===== src/rtl/multi_mode_ff_bank.sv =====
// Bank of WIDTH flip-flops that act as SR, JK, D or T cells, all in the same mode.
// Also provides parallel load, sticky SR-invalid flags and a saturating change counter.
module multi_mode_ff_bank #(
  parameter int WIDTH   = 4,
  parameter int CNT_W   = 8,
  parameter int SR_BOTH = 0
) (
  input  logic             clk,
  input  logic             rst,
  input  logic             en,
  input  logic [1:0]       mode,
  input  logic [WIDTH-1:0] a,
  input  logic [WIDTH-1:0] b,
  input  logic             load,
  input  logic [WIDTH-1:0] ld_val,
  input  logic             err_clr,
  output logic [WIDTH-1:0] q,
  output logic [WIDTH-1:0] qbar,
  output logic [WIDTH-1:0] err,
  output logic             err_any,
  output logic [CNT_W-1:0] chg_cnt
);

  localparam logic [1:0] MODE_SR = 2'b00;
  localparam logic [1:0] MODE_JK = 2'b01;
  localparam logic [1:0] MODE_D  = 2'b10;
  localparam logic [1:0] MODE_T  = 2'b11;
  localparam logic [CNT_W-1:0] CNT_MAX = '1;

  logic [WIDTH-1:0] q_r;
  logic [WIDTH-1:0] err_r;
  logic [CNT_W-1:0] cnt_r;
  logic [WIDTH-1:0] fn_q;
  logic [WIDTH-1:0] q_next;
  logic [WIDTH-1:0] err_set;
  logic [WIDTH-1:0] err_next;

  // Per-bit cell function for the current mode; untouched bits hold.
  always_comb begin
    fn_q = q_r;
    for (int i = 0; i < WIDTH; i++) begin
      case (mode)
        MODE_SR: begin
          case ({a[i], b[i]})
            2'b10: fn_q[i] = 1'b1;
            2'b01: fn_q[i] = 1'b0;
            2'b11: begin
              // Any SR_BOTH value other than 1 or 2 keeps the bit.
              if (SR_BOTH == 1)      fn_q[i] = 1'b1;
              else if (SR_BOTH == 2) fn_q[i] = 1'b0;
            end
            default: ;
          endcase
        end
        MODE_JK: begin
          case ({a[i], b[i]})
            2'b10:   fn_q[i] = 1'b1;
            2'b01:   fn_q[i] = 1'b0;
            2'b11:   fn_q[i] = ~q_r[i];
            default: ;
          endcase
        end
        MODE_D: fn_q[i] = a[i];
        MODE_T: if (a[i]) fn_q[i] = ~q_r[i];
        default: ;
      endcase
    end
  end

  always_comb begin
    q_next   = load ? ld_val : (en ? fn_q : q_r);
    err_set  = (en && !load && mode == MODE_SR) ? (a & b) : '0;
    // A fresh error on the clearing edge survives the clear.
    err_next = (err_clr ? '0 : err_r) | err_set;
  end

  always_ff @(posedge clk) begin
    if (rst) begin
      q_r   <= '0;
      err_r <= '0;
      cnt_r <= '0;
    end else begin
      q_r   <= q_next;
      err_r <= err_next;
      if (q_next != q_r && cnt_r != CNT_MAX) cnt_r <= cnt_r + CNT_W'(1);
    end
  end

  assign q       = q_r;
  assign qbar    = ~q_r;
  assign err     = err_r;
  assign err_any = |err_r;
  assign chg_cnt = cnt_r;

endmodule


===== config.mk =====
export PLATFORM = ihp-sg13g2
export DESIGN_NAME = multi_mode_ff_bank
export DESIGN_NICKNAME = d
export VERILOG_FILES = /design/src/rtl/multi_mode_ff_bank.sv
export SDC_FILE = /design/constraint.sdc
export NUM_CORES = 1
export LEC_CHECK = 0
export BUFFER_PORTS_ARGS = -buffer_cell sg13g2_buf_4
export CORE_MARGIN = 20
export CORE_UTILIZATION = 30
export DETAILED_ROUTE_END_ITERATION = 6
export HOLD_SLACK_MARGIN = 0.12
export PLACE_DENSITY_LB_ADDON = 0.05
export SLEW_MARGIN = 30
export SYNTH_ARGS = -nofsm -noshare
export SYNTH_HDL_FRONTEND = slang
export SYNTH_SLANG_ARGS = --single-unit

===== constraint.sdc =====
create_clock -name clk -period 1.8 [get_ports clk]
set_clock_uncertainty 0.2 [all_clocks]
set_input_delay 0.27 -clock clk [delete_from_list [all_inputs] [get_ports clk]]
set_output_delay 0.27 -clock clk [all_outputs]
set_load 0.005 [all_outputs]

===== ihp-sg13g2_excerpts/config.mk =====
# Some lines of ihp-sg13g2/config.mk
# The design's config.mk overrides what is set with ?=.
export DONT_USE_CELLS += \
sg13g2_lgcp_1 \
sg13g2_sighold \
sg13g2_slgcp_1 \
sg13g2_dfrbp_2
export IO_PLACER_V ?= Metal2
export IO_PLACER_H ?= Metal3
export CORE_MARGIN ?= 17.5
export PLACE_DENSITY ?= 0.65
export MIN_ROUTING_LAYER    ?= Metal2
export MAX_ROUTING_LAYER    ?= Metal5

===== ihp-sg13g2_excerpts/tech.lef =====
# Some lines of ihp-sg13g2/lef/sg13g2_tech.lef
LAYER Metal2
  TYPE ROUTING ;
  DIRECTION VERTICAL ;
  PITCH 0.48 ;
  WIDTH 0.20 ;
END Metal2
LAYER Metal3
  TYPE ROUTING ;
  DIRECTION HORIZONTAL ;
  PITCH 0.42 ;
  WIDTH 0.20 ;
END Metal3
LAYER Metal4
  TYPE ROUTING ;
  DIRECTION VERTICAL ;
  PITCH 0.48 ;
  WIDTH 0.20 ;
END Metal4
LAYER Metal5
  TYPE ROUTING ;
  DIRECTION HORIZONTAL ;
  PITCH 0.42 ;
  WIDTH 0.20 ;
END Metal5
# Some lines of ihp-sg13g2/lef/sg13g2_stdcell.lef
SITE CoreSite
  CLASS CORE ;
  SIZE 0.48 BY 3.78 ;
END CoreSite

===== ihp-sg13g2_excerpts/setRC.tcl =====
# Some lines of ihp-sg13g2/setRC.tcl
# kohm/um and pF/um, for estimates until the routed wires are extracted.
set_layer_rc -layer Metal2 -resistance 2.53519E-03 -capacitance 1.69121E-04
set_layer_rc -layer Metal3 -resistance 1.54329E-03 -capacitance 1.82832E-04
set_layer_rc -layer Metal4 -resistance 6.31424E-04 -capacitance 1.66454E-04
set_layer_rc -layer Metal5 -resistance 6.84051E-04 -capacitance 8.57431E-05
set_wire_rc -signal -resistance 2.07259E-03 -capacitance 1.73072E-04
set_wire_rc -clock -resistance 2.48603E-03 -capacitance 1.44812E-04

===== ihp-sg13g2_excerpts/cells.lib =====
/* Excerpt of the cell library that the flow read, with its values unchanged. Cells: for some kinds
   of gate, the type with the most total area after synthesis of run 1. Some cells of the worst
   setup path after layout of run 1 are included. Delay tables are given for some arcs of that path.
   Other cells, attributes and tables are omitted. */
/* ihp-sg13g2/lib/sg13g2_stdcell_typ_1p20V_25C.lib */
library (sg13g2_stdcell_typ_1p20V_25C) {
  delay_model : table_lookup;
  capacitive_load_unit (1,pf);
  leakage_power_unit : "1pW";
  time_unit : "1ns";
  voltage_unit : "1V";
  nom_temperature : 25;
  nom_voltage : 1.2;
  operating_conditions (sg13g2_stdcell_typ_1p20V_25C) {
    process : 1;
    temperature : 25;
    voltage : 1.2;
  }
  lu_table_template (TIMING_DELAY_7x7ds1) {
    variable_1 : input_net_transition;
    variable_2 : total_output_net_capacitance;
  }
  cell (sg13g2_a21oi_1) {
    area : 9.072;
    cell_leakage_power : 114.477;
    pin (Y) {
      direction : "output";
      function : "!((A1*A2)+B1)";
      timing () {
        related_pin : "A2";
        timing_sense : negative_unate;
        timing_type : combinational;
        cell_rise (TIMING_DELAY_7x7ds1) {
          index_1 ("0.0186, 0.0966, 0.174, 0.3294, 0.6408, 1.263, 2.5074");
          index_2 ("0.001, 0.0234, 0.039, 0.0648, 0.108, 0.18, 0.3");
          values ( \
            "0.0549455, 0.186451, 0.276798, 0.42621, 0.675843, 1.09195, 1.7847", \
            "0.0831245, 0.219637, 0.310125, 0.459486, 0.709508, 1.12567, 1.81979", \
            "0.100136, 0.247476, 0.338835, 0.488364, 0.738427, 1.15533, 1.84734", \
            "0.12236, 0.296557, 0.393826, 0.546295, 0.796906, 1.21322, 1.90683", \
            "0.149599, 0.375366, 0.487611, 0.654506, 0.914106, 1.33362, 2.02739", \
            "0.180584, 0.486707, 0.627909, 0.826543, 1.11728, 1.56075, 2.26428", \
            "0.221985, 0.635455, 0.826465, 1.08257, 1.43728, 1.94731, 2.70578" \
          );
        }
      }
    }
    pin (A1) {
      direction : "input";
      capacitance : 0.00301392;
      rise_capacitance : 0.00298592;
      fall_capacitance : 0.00304192;
    }
    pin (A2) {
      direction : "input";
      capacitance : 0.00304949;
      rise_capacitance : 0.00309582;
      fall_capacitance : 0.00300316;
    }
    pin (B1) {
      direction : "input";
      capacitance : 0.00287829;
      rise_capacitance : 0.0029488;
      fall_capacitance : 0.00280779;
    }
  }
  cell (sg13g2_buf_4) {
    area : 14.5152;
    pin (X) {
      direction : "output";
      function : "A";
      timing () {
        related_pin : "A";
        timing_sense : positive_unate;
        timing_type : combinational;
        cell_rise (TIMING_DELAY_7x7ds1) {
          index_1 ("0.0186, 0.0966, 0.174, 0.3294, 0.6408, 1.263, 2.5074");
          index_2 ("0.001, 0.0936, 0.156, 0.2592, 0.432, 0.72, 1.2");
          values ( \
            "0.0708627, 0.146472, 0.190494, 0.262318, 0.382614, 0.582578, 0.915767", \
            "0.112562, 0.189354, 0.233147, 0.305124, 0.425221, 0.625319, 0.958699", \
            "0.142069, 0.221334, 0.264958, 0.336668, 0.456993, 0.657009, 0.989728", \
            "0.186016, 0.270647, 0.313167, 0.384914, 0.504516, 0.704125, 1.03711", \
            "0.250398, 0.343617, 0.387176, 0.458528, 0.576566, 0.774763, 1.10751", \
            "0.343592, 0.452729, 0.497676, 0.567669, 0.685707, 0.882699, 1.21466", \
            "0.476174, 0.609273, 0.659483, 0.731131, 0.84833, 1.04444, 1.3752" \
          );
        }
      }
    }
    pin (A) {
      direction : "input";
      capacitance : 0.00370215;
      rise_capacitance : 0.0038592;
      fall_capacitance : 0.00354511;
    }
  }
  cell (sg13g2_dfrbpq_1) {
    area : 48.9888;
    cell_leakage_power : 510.516;
    pin (Q) {
      direction : "output";
      function : "IQ";
    }
    pin (CLK) {
      direction : "input";
      capacitance : 0.00276968;
      rise_capacitance : 0.00296935;
      fall_capacitance : 0.00253673;
    }
    pin (D) {
      direction : "input";
      capacitance : 0.00141962;
      rise_capacitance : 0.00140953;
      fall_capacitance : 0.00142972;
    }
    pin (RESET_B) {
      direction : "input";
      capacitance : 0.00508666;
      rise_capacitance : 0.00509659;
      fall_capacitance : 0.00507838;
    }
    ff (IQ,IQN) {
      clear : "RESET_B'";
      clocked_on : "CLK";
      next_state : "D";
    }
  }
  cell (sg13g2_inv_1) {
    area : 5.4432;
    pin (Y) {
      direction : "output";
      function : "!(A)";
      timing () {
        related_pin : "A";
        timing_sense : negative_unate;
        timing_type : combinational;
        cell_fall (TIMING_DELAY_7x7ds1) {
          index_1 ("0.0186, 0.0966, 0.174, 0.3294, 0.6408, 1.263, 2.5074");
          index_2 ("0.001, 0.0234, 0.039, 0.0648, 0.108, 0.18, 0.3");
          values ( \
            "0.0198838, 0.0721482, 0.106608, 0.163526, 0.258838, 0.417664, 0.68239", \
            "0.0396842, 0.11785, 0.155482, 0.21366, 0.309006, 0.467732, 0.732414", \
            "0.0504068, 0.151895, 0.196172, 0.259858, 0.357974, 0.517016, 0.781368", \
            "0.0639681, 0.20284, 0.259958, 0.33725, 0.447722, 0.613551, 0.87889", \
            "0.0825663, 0.278092, 0.355484, 0.457674, 0.59548, 0.788178, 1.07181", \
            "0.10692, 0.382434, 0.493138, 0.633677, 0.820791, 1.06594, 1.40599", \
            "0.138582, 0.518518, 0.678865, 0.883179, 1.1421, 1.4823, 1.92415" \
          );
        }
      }
    }
    pin (A) {
      direction : "input";
      capacitance : 0.00286745;
      rise_capacitance : 0.0029192;
      fall_capacitance : 0.00281571;
    }
  }
  cell (sg13g2_o21ai_1) {
    area : 9.072;
    cell_leakage_power : 126.64;
    pin (Y) {
      direction : "output";
      function : "!((A1+A2)*B1)";
    }
    pin (A1) {
      direction : "input";
      capacitance : 0.00337155;
      rise_capacitance : 0.00346418;
      fall_capacitance : 0.00327892;
    }
    pin (A2) {
      direction : "input";
      capacitance : 0.0033406;
      rise_capacitance : 0.00352754;
      fall_capacitance : 0.00315366;
    }
    pin (B1) {
      direction : "input";
      capacitance : 0.00320963;
      rise_capacitance : 0.00329962;
      fall_capacitance : 0.00311964;
    }
  }
}

# [Word-level counts from Yosys, hierarchy flattened]
# Cells that the tools add are included.
[totals] mem_count=0 mem_bits_ro=0 ram_bits=0 reg_bits=16 in_bits=19 latch_bits=0 elab_cells=54
[op_classes] eq_ne=17 mul=0 add_sub_neg=1 muxes=20 n_reduce_logical=6 n_div=0 shifts=0 order_cmp=0 bitwise=7
[ops] op="equality test 2 bit (second input constant)" n=10
[ops] op="two-way mux 4 bit" n=4
[ops] op="case mux 1 bit (4 select lines)" n=4
[ops] op="case mux 1 bit (3 select lines)" n=4
[ops] op="equality test 2 x 1 -> 1 bit (second input constant)" n=5
[ops] op="adder 8 x 1 -> 8 bit (second input constant)" n=1
[ops] op="inequality test 8 bit (second input constant)" n=1
[ops] op="case mux 1 bit (2 select lines)" n=4
[ops] op="bitwise AND 4 bit" n=1
[ops] op="two-way mux 1 bit" n=4
[ops] op="inequality test 4 bit" n=1
[ops] op="inverter 1 bit" n=4
[ops] op="inverter 4 bit" n=1
[ops] op="bitwise OR 4 bit" n=1
[ops] op="OR reduction 4 bit" n=1
[ops] op="logical AND 1 bit" n=3
[ops] op="zero test 2 bit" n=1
[ops] op="zero test 1 bit" n=1

# [Logic depth before layout (Yosys ltp)]
# Gate-level depths: netlist of run 1.
[depth] ltp_word=7 depth_mapped=9 mapped_depth_nobuf=7

# [Worst setup path before layout of run 1]
# OpenSTA, ideal clock, no wires.
[synth_timing] path_kind="in2reg" from="in mode[0]" to="reg cnt_r[6], in the netlist chg_cnt[6]" setup_slack_ns=0.257 arrival_time_ns=1.205 required_time_ns=1.462 path_buffers=2 path_stages=8 cell_sequence="buf_8 a221oi_1 or4_1 a22oi_1 nor4_2 buf_8 nor2b_2 a221oi_1"
[synth_via] elab_chain_cells=6 elab_cells_between_ends=12 cone_classes="eq/ne (4); mux (6); reduce/logical (2)"
[synth_lines] element="start: declaration" line_no="11" rtl="input logic [1:0] mode,"
[synth_lines] element="equality test 2 bit (tied with other cells)" line_no="42" rtl="case (mode)"
[synth_lines] element="case mux 1 bit (4 select lines)" line_no="42"
[synth_lines] element="two-way mux 4 bit * (2 in a row)" line_no="71" rtl="q_next = load ? ld_val : (en ? fn_q : q_r);"
[synth_lines] element="inequality test 4 bit *" line_no="85" rtl="if (q_next != q_r && cnt_r != CNT_MAX) cnt_r <= cnt_r + CNT_W'(1);"
[synth_lines] element="logical AND 1 bit *" line_no="85"
[synth_lines] element="end signal: assignment" line_no="85"
[synth_lines] element="end: declaration" line_no="32" rtl="logic [CNT_W-1:0] cnt_r;"
# Every way passes the cells marked *; elsewhere a longest branch is shown, timed or not.
# A chain may end at the register's enable or synchronous reset.

# [Final worst setup path of run 1]
[layout_timing] from="in en" to="reg err_r[3], in the netlist err[3]"
[layout_via] elab_chain_cells=4
[layout_lines] element="start: declaration" line_no="10" rtl="input logic en,"
[layout_lines] element="logical AND 1 bit (2 in a row)" line_no="72" rtl="err_set = (en && !load && mode == MODE_SR) ? (a & b) : '0;"
[layout_lines] element="two-way mux 4 bit" line_no="72"
[layout_lines] element="bitwise OR 4 bit" line_no="74" rtl="err_next = (err_clr ? '0 : err_r) | err_set;"
[layout_lines] element="end signal: assignment" line_no="84" rtl="err_r <= err_next;"
[layout_lines] element="end: declaration" line_no="31" rtl="logic [WIDTH-1:0] err_r;"
# No other way between the ends.

# [The excerpt's cells in the synthesized netlist of run 1]
[synth_cells_by_type] cell="dfrbpq_1" n=16 total_area_um2=783.8
[synth_cells_by_type] cell="a21oi_1" n=22 total_area_um2=199.6
[synth_cells_by_type] cell="o21ai_1" n=14 total_area_um2=127.0
[synth_cells_by_type] cell="inv_1" n=15 total_area_um2=81.6
[synth_cells_by_type] cell="types not in the excerpt (22)" n=89 total_area_um2=996.0
[synth_cells_by_type] cell="all cells" n=156 total_area_um2=2188.0

# [Worst setup path after layout of run 1, arc by arc]
# Loads are pin plus wire capacitance. Wire resistance can move a delay away from a plain table lookup.
[layout_launch] path_kind="in2reg" input_arrival_ns=0.2700
[layout_path_arcs] cell="buf_4" arc="A to X" edges="rise to rise" wire_delay_in_ns=0.0001 input_slew_ns=0.0002 load_cap_pF=0.0329 arc_delay_ns=0.0868
[layout_path_arcs] cell="buf_1" arc="A to X" edges="rise to rise" wire_delay_in_ns=0.0003 input_slew_ns=0.0472 load_cap_pF=0.0183 arc_delay_ns=0.1126
[layout_path_arcs] cell="inv_1" arc="A to Y" edges="rise to fall" wire_delay_in_ns=0.0000 input_slew_ns=0.0821 load_cap_pF=0.0151 arc_delay_ns=0.0820
[layout_path_arcs] cell="nor4_1" arc="C to Y" edges="fall to rise" wire_delay_in_ns=0.0001 input_slew_ns=0.0645 load_cap_pF=0.0191 arc_delay_ns=0.3283
[layout_path_arcs] cell="nand3_1" arc="C to Y" edges="rise to fall" wire_delay_in_ns=0.0002 input_slew_ns=0.3642 load_cap_pF=0.0052 arc_delay_ns=0.1596
[layout_path_arcs] cell="dlygate4sd3_1" arc="A to X" edges="fall to fall" wire_delay_in_ns=0.0000 input_slew_ns=0.0962 load_cap_pF=0.0054 arc_delay_ns=0.4171
[layout_path_arcs] cell="a21oi_1" arc="A2 to Y" edges="fall to rise" wire_delay_in_ns=0.0001 input_slew_ns=0.0434 load_cap_pF=0.0018 arc_delay_ns=0.0687
[layout_path_end] arrival_time_ns=1.5258 required_time_ns=1.6598 setup_slack_ns=0.1340

==> flow_summary.json, run 1 <==
{
  "yosys-top-cells-area": "dfrbpq_1 (36%), a21oi_1 (9.1%), o21ai_1 (5.8%)",
  "cp_max_fo": 7,
  "min_from": "err[2]",
  "syn_area_per_cell_um2": 14.0,
  "synth_mux_area_frac": 0.0498,
  "slew_headroom": 0.855,
  "syn-cell-area_um2": 2190,
  "timing.fmax_ghz": 0.600,
  "dr.pass1.iters": 4,
  "preCtsSetupSlack_ns": -0.0289,
  "critical_path.max_stage_delay_ns": 0.42,
  "reg2reg_setup_slack_ns": 0.16,
  "drv_fanout": 0,
  "p_leak_nw": 242,
  "outcome": "finished clean",
  "finalCritPeriodShare": 0.926,
  "power_density_nw_per_um2": 274,
  "synth_top_area_share": 0.358,
  "reg2reg_to": "chg_cnt[6]",
  "syn_inst": 156,
  "rsz0062_at_grt": "false",
  "p_total_mw": 0.874,
  "drcViolationCount": 0,
  "routabilityCongestion": 0.497,
  "synth_compound_area_frac": 0.189,
  "finalHoldViolations": 0,
  "ys_seq_elements": 16,
  "fp-row-count": 21,
  "routed_wl_um": 5030,
  "min_to": "err[2]",
  "final.fill_count": 427,
  "r2r.worst_path.cells": 8,
  "core_area_um2": 6740,
  "required_ns": 1.66,
  "antenna_left": 0,
  "path_clk_slew_ns": 0.04,
  "initial_utilization": 0.324,
  "die_w_um": 125,
  "drtIter0Drc": 31,
  "irDropWorstVdd_uv": 1550,
  "clkSinkCount": 16,
  "endpoint_kind": "register",
  "critical_path.cell_chain": "buf_4 > buf_1 > inv_1 > nor4_1 > nand3_1 > dlygate4sd3_1 > a21oi_1",
  "cts_made_buffers": 5,
  "antenna_cells": 0,
  "root_buffer": "buf_4",
  "fp.dieH_um": 125,
  "grt_pass1_vias": 1340,
  "portBuffers": 39,
  "antenna_found_initial": 0,
  "grt_overflow_total": 0,
  "worst_pin_slew_ns": 0.364,
  "fin_crit_ns": 1.67,
  "synthXorXnorAreaFrac": 0,
  "yosysUniqueCellTypes": 26,
  "critPathKind": "in2reg",
  "ios": 40,
  "critical-path-slowest-cell": "dlygate4sd3_1",
  "setup_slack_ns": 0.134,
  "nets": 258,
  "cap_violations": 0,
  "holdPathStages": 2,
  "drive_gt1_frac": 0.215,
  "dpl.hpwl_um": 4030,
  "drv_slew": 0,
  "hold_class": "reg2reg",
  "worstSkewPairLatency_ns": 0.19,
  "h-tree-depth": 2,
  "cp.arrival_ns": 1.53,
  "wl_per_cell_um": 21.2,
  "tap_cells": 0,
  "grt_usage": 0.0464,
  "area_growth_pct": 45.6,
  "vias_per_cell": 5.45,
  "synth_warnings": 1,
  "cts_tree": "done",
  "dieArea_um2": 15700,
  "synth_comb_area_leader": "simple AND/OR/NAND/NOR gates",
  "startpoint_type": "input pin",
  "clockBufferDepth": 2,
  "grt_pass1_wl_um": 8040,
  "finalSetupViolations": 0,
  "grt_max_degree": 9,
  "via_count": 1292,
  "yosys.area_share.simple": 0.312,
  "worstReg2RegStart": "q[0]",
  "ys_seq_area_frac": 0.358,
  "synth_top_cell_by_area": "dfrbpq_1"
}
## routing by layer
layer / part of all wire / GRT usage / wire length [µm] / up-vias
Metal3: 0.48 / 0.0789 / 2410 / 19
Metal4: 0.020 / 0.00119 / 100 / 0
Metal1: - / - / - / 715
Metal5: 0 / 0 / 0 / -
Metal2: 0.50 / 0.109 / 2520 / 558
## synth_stat cells
cell / instances
a21oi_1: 22
a221oi_1: 3
a22oi_1: 4
and4_1: 4
buf_1: 3
buf_2: 2
buf_8: 3
dfrbpq_1: 16
inv_1: 15
mux2_1: 6
nand2_1: 3
nand2b_1: 10
nand3_1: 9
nand3b_1: 4
nand4_1: 1
nor2_1: 9
nor2b_1: 7
nor2b_2: 2
nor3_1: 3
nor4_1: 1
nor4_2: 1
o21ai_1: 14
or2_1: 5
or3_1: 4
or4_1: 4
tiehi: 1
## power breakdown
group          internal [mW]  total [mW]  switching (mW)
logic                 0.0988       0.175          0.0761
registers              0.500       0.514          0.0136
clock network          0.102       0.185          0.0831
## what timing repair did
item | in CTS | in global routing
setup endpoints to repair | 0 | 4
resized for setup | 0 | 2
hold endpoints to repair | 7 | 0
hold buffers | 13 | 0
setup buffers | 0 | 2
## cell usage in the layout (no fill, tap or decap)
cell type      synthesis  final
dlygate4sd3_1          0     13
buf_1                  3     14
buf_4                  0     44
nor2b_1                7      7
a22oi_1                4      4
inv_1                 15     15
nand3b_1               4      4
mux2_1                 6      6
tiehi                  1     16
or3_1                  4      4
nor4_1                 1      1
nand2_1                3      3
buf_2                  2      2
nand4_1                1      1
a21oi_1               22     21
nand2b_1              10     10
a221oi_1               3      3
nor3_1                 3      3
or4_1                  4      4
nand3_1                9      9
nor4_2                 1      1
or2_1                  5      5
nor2_1                 9      9
and4_1                 4      4
o21ai_1               14     14
buf_8                  3      1
dfrbpq_1              16     16
a21oi_2                0      1
nor2b_2                2      2
## flip-flops by register name, summed over array words and instances (netlist names)
register / cells
chg_cnt: 8
err: 4
q: 4
## cells by family after synthesis
family                 count (synthesis)
multiplexers                           6
buffers and inverters                 23
AND/OR/NAND/NOR                       67
flip-flops                            16
other                                  1
AO/OA/AOI/OAI                         43
## worst max-delay path by stage
stage	start	end	slack [ns]	cells after the start
after floorplan	mode[0]	chg_cnt[6]	0.26	8
after global placement	mode[1]	chg_cnt[6]	0.03	10
after detailed placement	mode[1]	chg_cnt[6]	-0.03	9
after CTS	ld_val[2]	chg_cnt[6]	0.11	9
after global routing	q[2]	chg_cnt[6]	0.001	8
final	en	err[3]	0.13	7
## critical path, delay by kind of cell
kind | cells | cell delay, ns
buf+inv | 4 | 0.70
compound gates | 1 | 0.07
simple gates | 2 | 0.49
## cell type report
type,count,area (µm²),area share
Timing Repair Buffer,69,922,0.289
Tie cell,16,116,0.0364
Multi-Input combinational cell,116,1210,0.380
Inverter,15,81.6,0.0256
Clock buffer,5,72.6,0.0228
Sequential cell,16,784,0.246
## per-stage QoR
stage | hold slack (ns) | util | cells | setup TNS, ns | instance area [µm²]
floorplan | 0.0926 | - | 171 | 0 | 2300
global placement | 0.103 | 0.427 | 217 | 0 | 2880
detailed placement | 0.107 | 0.427 | 217 | -0.0358 | 2880
CTS | 0.120 | 0.469 | 235 | 0 | 3160
global route | 0.141 | 0.472 | 237 | 0 | 3190
finish | 0.118 | 0.472 | 237 | 0 | 3190
Note: power is estimated with default switching activity, not from simulation.
==> run 2, diff against run 1 <==
--- a/config.mk
+++ b/config.mk
@@ -10,7 +10,6 @@
 export CORE_UTILIZATION = 30
 export DETAILED_ROUTE_END_ITERATION = 6
 export HOLD_SLACK_MARGIN = 0.12
-export PLACE_DENSITY_LB_ADDON = 0.05
 export SLEW_MARGIN = 30
 export SYNTH_ARGS = -nofsm -noshare
 export SYNTH_HDL_FRONTEND = slang
==> run 2 against run 1 <==
Effect of this change:
- die area did not move
- maximum frequency decreased by 1.1%
- first-iteration DRC count grew 87%
- critical path depth stayed put
- sequential share of layout area is 0.28 points higher
- total power hardly changed
- register-to-register slack better by 0.02 ns
- non-clock buffer count decreased by 2
- critical path type unchanged
- largest power group unchanged
==> flow_summary.json, run 2 (synthesized netlist as in run 1, its figures left out) <==
{
  "outcome": "finished clean",
  "initial_utilization": 0.324,
  "largest_reg_flops": 8,
  "grt_usage": 0.0469,
  "required_ns": 1.65,
  "drcViolationCount": 0,
  "grt_pass1_vias": 1327,
  "routabilityCongestion": 0.501,
  "cp.arrival_ns": 1.54,
  "reg2reg_to": "chg_cnt[0]",
  "cts_made_buffers": 5,
  "hold_class": "reg2reg",
  "path_clk_slew_ns": 0.03,
  "drtIter0Drc": 58,
  "drive_gt1_frac": 0.221,
  "clockBufferDepth": 2,
  "dr_wl_metal3_um": 2160,
  "cap_violations": 0,
  "finalHoldViolations": 0,
  "endpoint_kind": "register",
  "wl_metal2_um": 2830,
  "dpl.hpwl_um": 4090,
  "antenna_found_initial": 0,
  "ios": 40,
  "setup_tns_ns": 0,
  "r2r.worst_path.cells": 8,
  "nets": 256,
  "layout_common_cells": "buf_4 (44), a21oi_1 (21), dfrbpq_1 (16), tiehi (16), inv_1 (15)",
  "clkSinkCount": 16,
  "final.fill_count": 429,
  "worstReg2RegStart": "q[1]",
  "area_growth_pct": 43.9,
  "min_from": "err[3]",
  "grt_pass1_wl_um": 8280,
  "whs_ns": 0.113,
  "h-tree-depth": 2,
  "routed_wl_um": 5120,
  "portBuffers": 39,
  "antenna_left": 0,
  "die_w_um": 125,
  "dieArea_um2": 15700,
  "root_buffer": "buf_4",
  "cp_max_fo": 8,
  "drv_slew": 0,
  "startpoint_type": "input pin",
  "preCtsSetupSlack_ns": -0.0257,
  "timing.fmax_ghz": 0.594,
  "vias_per_cell": 5.60,
  "dr.pass1.iters": 4,
  "fin_crit_ns": 1.68,
  "p_leak_nw": 242,
  "critPathKind": "in2reg",
  "core_area_um2": 6740,
  "reg2reg_setup_slack_ns": 0.18,
  "fp-row-count": 21,
  "grt_max_degree": 9,
  "worst_pin_slew_ns": 0.353,
  "finalSetupViolations": 0,
  "worstSkewPairLatency_ns": 0.18,
  "tap_cells": 0,
  "mostFrequentLayoutCell": "buf_4",
  "wl_per_cell_um": 21.8,
  "fp.dieH_um": 125,
  "min_to": "err[3]",
  "irDropWorstVdd_uv": 1690,
  "via_count": 1317,
  "antenna_cells": 0,
  "setup_slack_ns": 0.116,
  "rsz0062_at_grt": "false",
  "drv_fanout": 0,
  "grt_overflow_total": 0,
  "slew_headroom": 0.859,
  "power_density_nw_per_um2": 278,
  "cts_tree": "done",
  "finalCritPeriodShare": 0.936,
  "route.metal4.wl_um": 123,
  "holdPathStages": 2
}
==> run 2: area by class of cell <==
type,instances,area (µm²),share of cell area
Sequential cell,16,784,0.249
Tie cell,16,116,0.0369
Multi-Input combinational cell,116,1210,0.384
Inverter,15,81.6,0.0259
Clock buffer,5,72.6,0.0230
Timing Repair Buffer,67,885,0.281
==> run 2: what timing repair did <==
item,4_1_cts,5_1_grt
endpoints found under the hold margin,7,0
resized for setup,0,1
endpoints found under the setup margin,0,3
hold buffers,12,0
setup buffers,0,0
==> run 2: how the worst max path moves through the flow <==
| stage | from | endpoint | cells after the start | slack [ns] |
|---|---|---|---|---|
| floorplan | mode[0] | chg_cnt[6] | 8 | 0.26 |
| global placement | mode[1] | chg_cnt[6] | 10 | 0.04 |
| detailed placement | mode[1] | chg_cnt[0] | 10 | -0.03 |
| CTS | ld_val[2] | chg_cnt[0] | 9 | 0.13 |
| global route | q[0] | chg_cnt[6] | 8 | 0.005 |
| finish | en | err[3] | 7 | 0.12 |
==> run 2: critical path, cell delays in order <==
cell and delay [ns]:
buf_4 0.09, buf_1 0.12, inv_1 0.09, nor4_1 0.31, nand3_1 0.17, dlygate4sd3_1 0.42, a21oi_1 0.07
==> run 2: routing by layer <==
| layer | share of wire | track usage |
|---|---|---|
| Metal2 | 0.55 | 0.125 |
| Metal5 | 0 | 0 |
| Metal4 | 0.024 | 0.000597 |
| Metal3 | 0.42 | 0.0689 |
==> run 2: metrics by stage <==
step	total power [mW]	instances	cell area, µm²	util
2_1_floorplan	0.606	171	2300	-
3_3_place_gp	0.678	218	2880	0.426
3_5_place_dp	0.681	218	2880	0.426
4_1_cts	0.882	235	3140	0.466
5_1_grt	0.917	235	3150	0.467
6_report	0.874	235	3150	0.467
==> run 2: power by group <==
group | total [mW] | switching, mW | internal [mW]
logic | 0.175 | 0.0785 | 0.0968
clock network | 0.185 | 0.0828 | 0.102
registers | 0.514 | 0.0139 | 0.500
==> run 3, diff against run 2 <==
--- a/config.mk
+++ b/config.mk
@@ -6,7 +6,6 @@
 export NUM_CORES = 1
 export LEC_CHECK = 0
 export BUFFER_PORTS_ARGS = -buffer_cell sg13g2_buf_4
-export CORE_MARGIN = 20
 export CORE_UTILIZATION = 30
 export DETAILED_ROUTE_END_ITERATION = 6
 export HOLD_SLACK_MARGIN = 0.12
==> run 3 against run 2 <==
Effect of this change:
- critical path type unchanged
- sequential share of layout area is 0.36 points higher
- hold slack better by 0.0055 ns
- utilization is 2.8 points lower
- global-route usage is 0.079 points higher
- design area is 1.4% lower
==> flow_summary.json, run 3 (synthesized netlist as in run 1, its figures left out) <==
{
  "dieArea_um2": 14500,
  "portBuffers": 39,
  "path_clk_slew_ns": 0.04,
  "dr.pass1.iters": 4,
  "via_count": 1243,
  "critPathBufInv": 3,
  "cap_violations": 0,
  "root_buffer": "buf_4",
  "critical_path.cell_chain": "dlygate4sd3_1 > buf_4 > nand2b_1 > a21oi_1 > or3_1 > a22oi_1 > nor4_2 > buf_2 > nor2b_2 > a221oi_1",
  "clockBufferDepth": 2,
  "initial_utilization": 0.310,
  "worstSkewPairLatency_ns": 0.19,
  "die_w_um": 120,
  "cp.arrival_ns": 1.54,
  "clkSinkCount": 16,
  "final_util": 0.439,
  "finalSetupViolations": 0,
  "antenna_left": 0,
  "critical_path.max_stage_delay_ns": 0.35,
  "h-tree-depth": 2,
  "p_leak_nw": 263,
  "drive_gt1_frac": 0.230,
  "fin_crit_ns": 1.70,
  "finalCritPeriodShare": 0.944,
  "fp-row-count": 22,
  "timing.fmax_ghz": 0.589,
  "nets": 251,
  "drv_fanout": 0,
  "drtIter0Drc": 48,
  "largest_reg_flops": 8,
  "outcome": "finished clean",
  "mostFrequentLayoutCell": "buf_4",
  "critPathTopFamily": "buffers and inverters",
  "layout.cells.non_filler": 230,
  "layout_common_cells": "buf_4 (44), a21oi_1 (22), dfrbpq_1 (16), tiehi (16), inv_1 (15)",
  "drcViolationCount": 0,
  "tap_cells": 0,
  "required_ns": 1.64,
  "core_area_um2": 7070,
  "cts_made_buffers": 5,
  "dp.cells": 215,
  "dpl.hpwl_um": 3830,
  "power_density_nw_per_um2": 280,
  "irDropWorstVdd_uv": 2080,
  "critPathKind": "in2reg",
  "endpoint_kind": "register",
  "setup_tns_ns": 0,
  "startpoint_type": "input pin",
  "antenna_cells": 0,
  "grt_pass1_wl_um": 7750,
  "finalHoldViolations": 0,
  "grt_max_degree": 9,
  "grt_pass1_vias": 1326,
  "routabilityCongestion": 0.472,
  "cts_tree": "done",
  "area_growth_pct": 41.9,
  "vias_per_cell": 5.40,
  "critical-path-slowest-cell": "dlygate4sd3_1",
  "ios": 40,
  "grt_overflow_total": 0,
  "hold_class": "reg2reg",
  "worst_pin_slew_ns": 0.377,
  "drv_slew": 0,
  "routed_wl_um": 4730,
  "antenna_found_initial": 0,
  "cp_max_fo": 5,
  "fp.dieH_um": 120,
  "grt_usage": 0.0477,
  "wl_per_cell_um": 20.5,
  "final.fill_count": 453,
  "slew_headroom": 0.850,
  "rsz0062_at_grt": "false"
}
-- run 3: cell types whose count changed in the layout (fill, tap and decap cells not counted), sizes merged --
| cell | change |
|---|---|
| dlygate4sd3 | -2 |
| buf | -3 |
-- run 3: repair_timing --
action                                  CTS  global route
endpoints found under the setup margin    0             7
hold buffers                             10             0
gates resized for setup                   0             4
setup buffers                             0             0
endpoints found under the hold margin     5             0
-- run 3: worst min-delay path, stage by stage, from the launching register on --
cell	delay, ns
dfrbpq_1	0.19
nand2b_1	0.05
a21oi_1	0.05
-- run 3: layer usage --
layer   GRT usage  routed length [µm]  vias up
Metal1          -                   -      698
Metal2      0.121                2590      527
Metal3     0.0744                2050       18
Metal4   0.000990                  80        0
Metal5          0                   0        -
-- run 3: layout make-up --
class	count	area [µm²]	share of cell area
Timing Repair Buffer	62	831	0.268
Multi-Input combinational cell	116	1220	0.393
Clock buffer	5	72.6	0.0234
Tie cell	16	116	0.0374
Sequential cell	16	784	0.252
Inverter	15	81.6	0.0263
-- run 3: path summary, 6_finish.rpt --
check,start,to,slack [ns],cells past startpoint
hold / removal,err[3],err[3],0.12,2
hold reg to reg,err[3],err[3],0.12,2
setup reg to reg,q[2],chg_cnt[6],0.19,8
setup / recovery,b[3],chg_cnt[6],0.10,10
-- run 3: through the flow --
step	cell area [µm²]	hold WS (ns)	setup WS [ns]	total power, mW
4_1_cts	3090	0.123	0.0419	0.875
3_5_place_dp	2850	0.111	0.0396	0.675
3_3_place_gp	2850	0.107	0.0524	0.674
2_1_floorplan	2300	0.0926	0.257	0.606
6_report	3100	0.118	0.101	0.870
5_1_grt	3100	0.129	0.00661	0.912
-- run 3: report_power, final --
part / internal [mW] / switching [mW]
Combinational: 0.0926 / 0.0754
Clock: 0.102 / 0.0859
Sequential: 0.500 / 0.0135
Total: 0.694 / 0.175
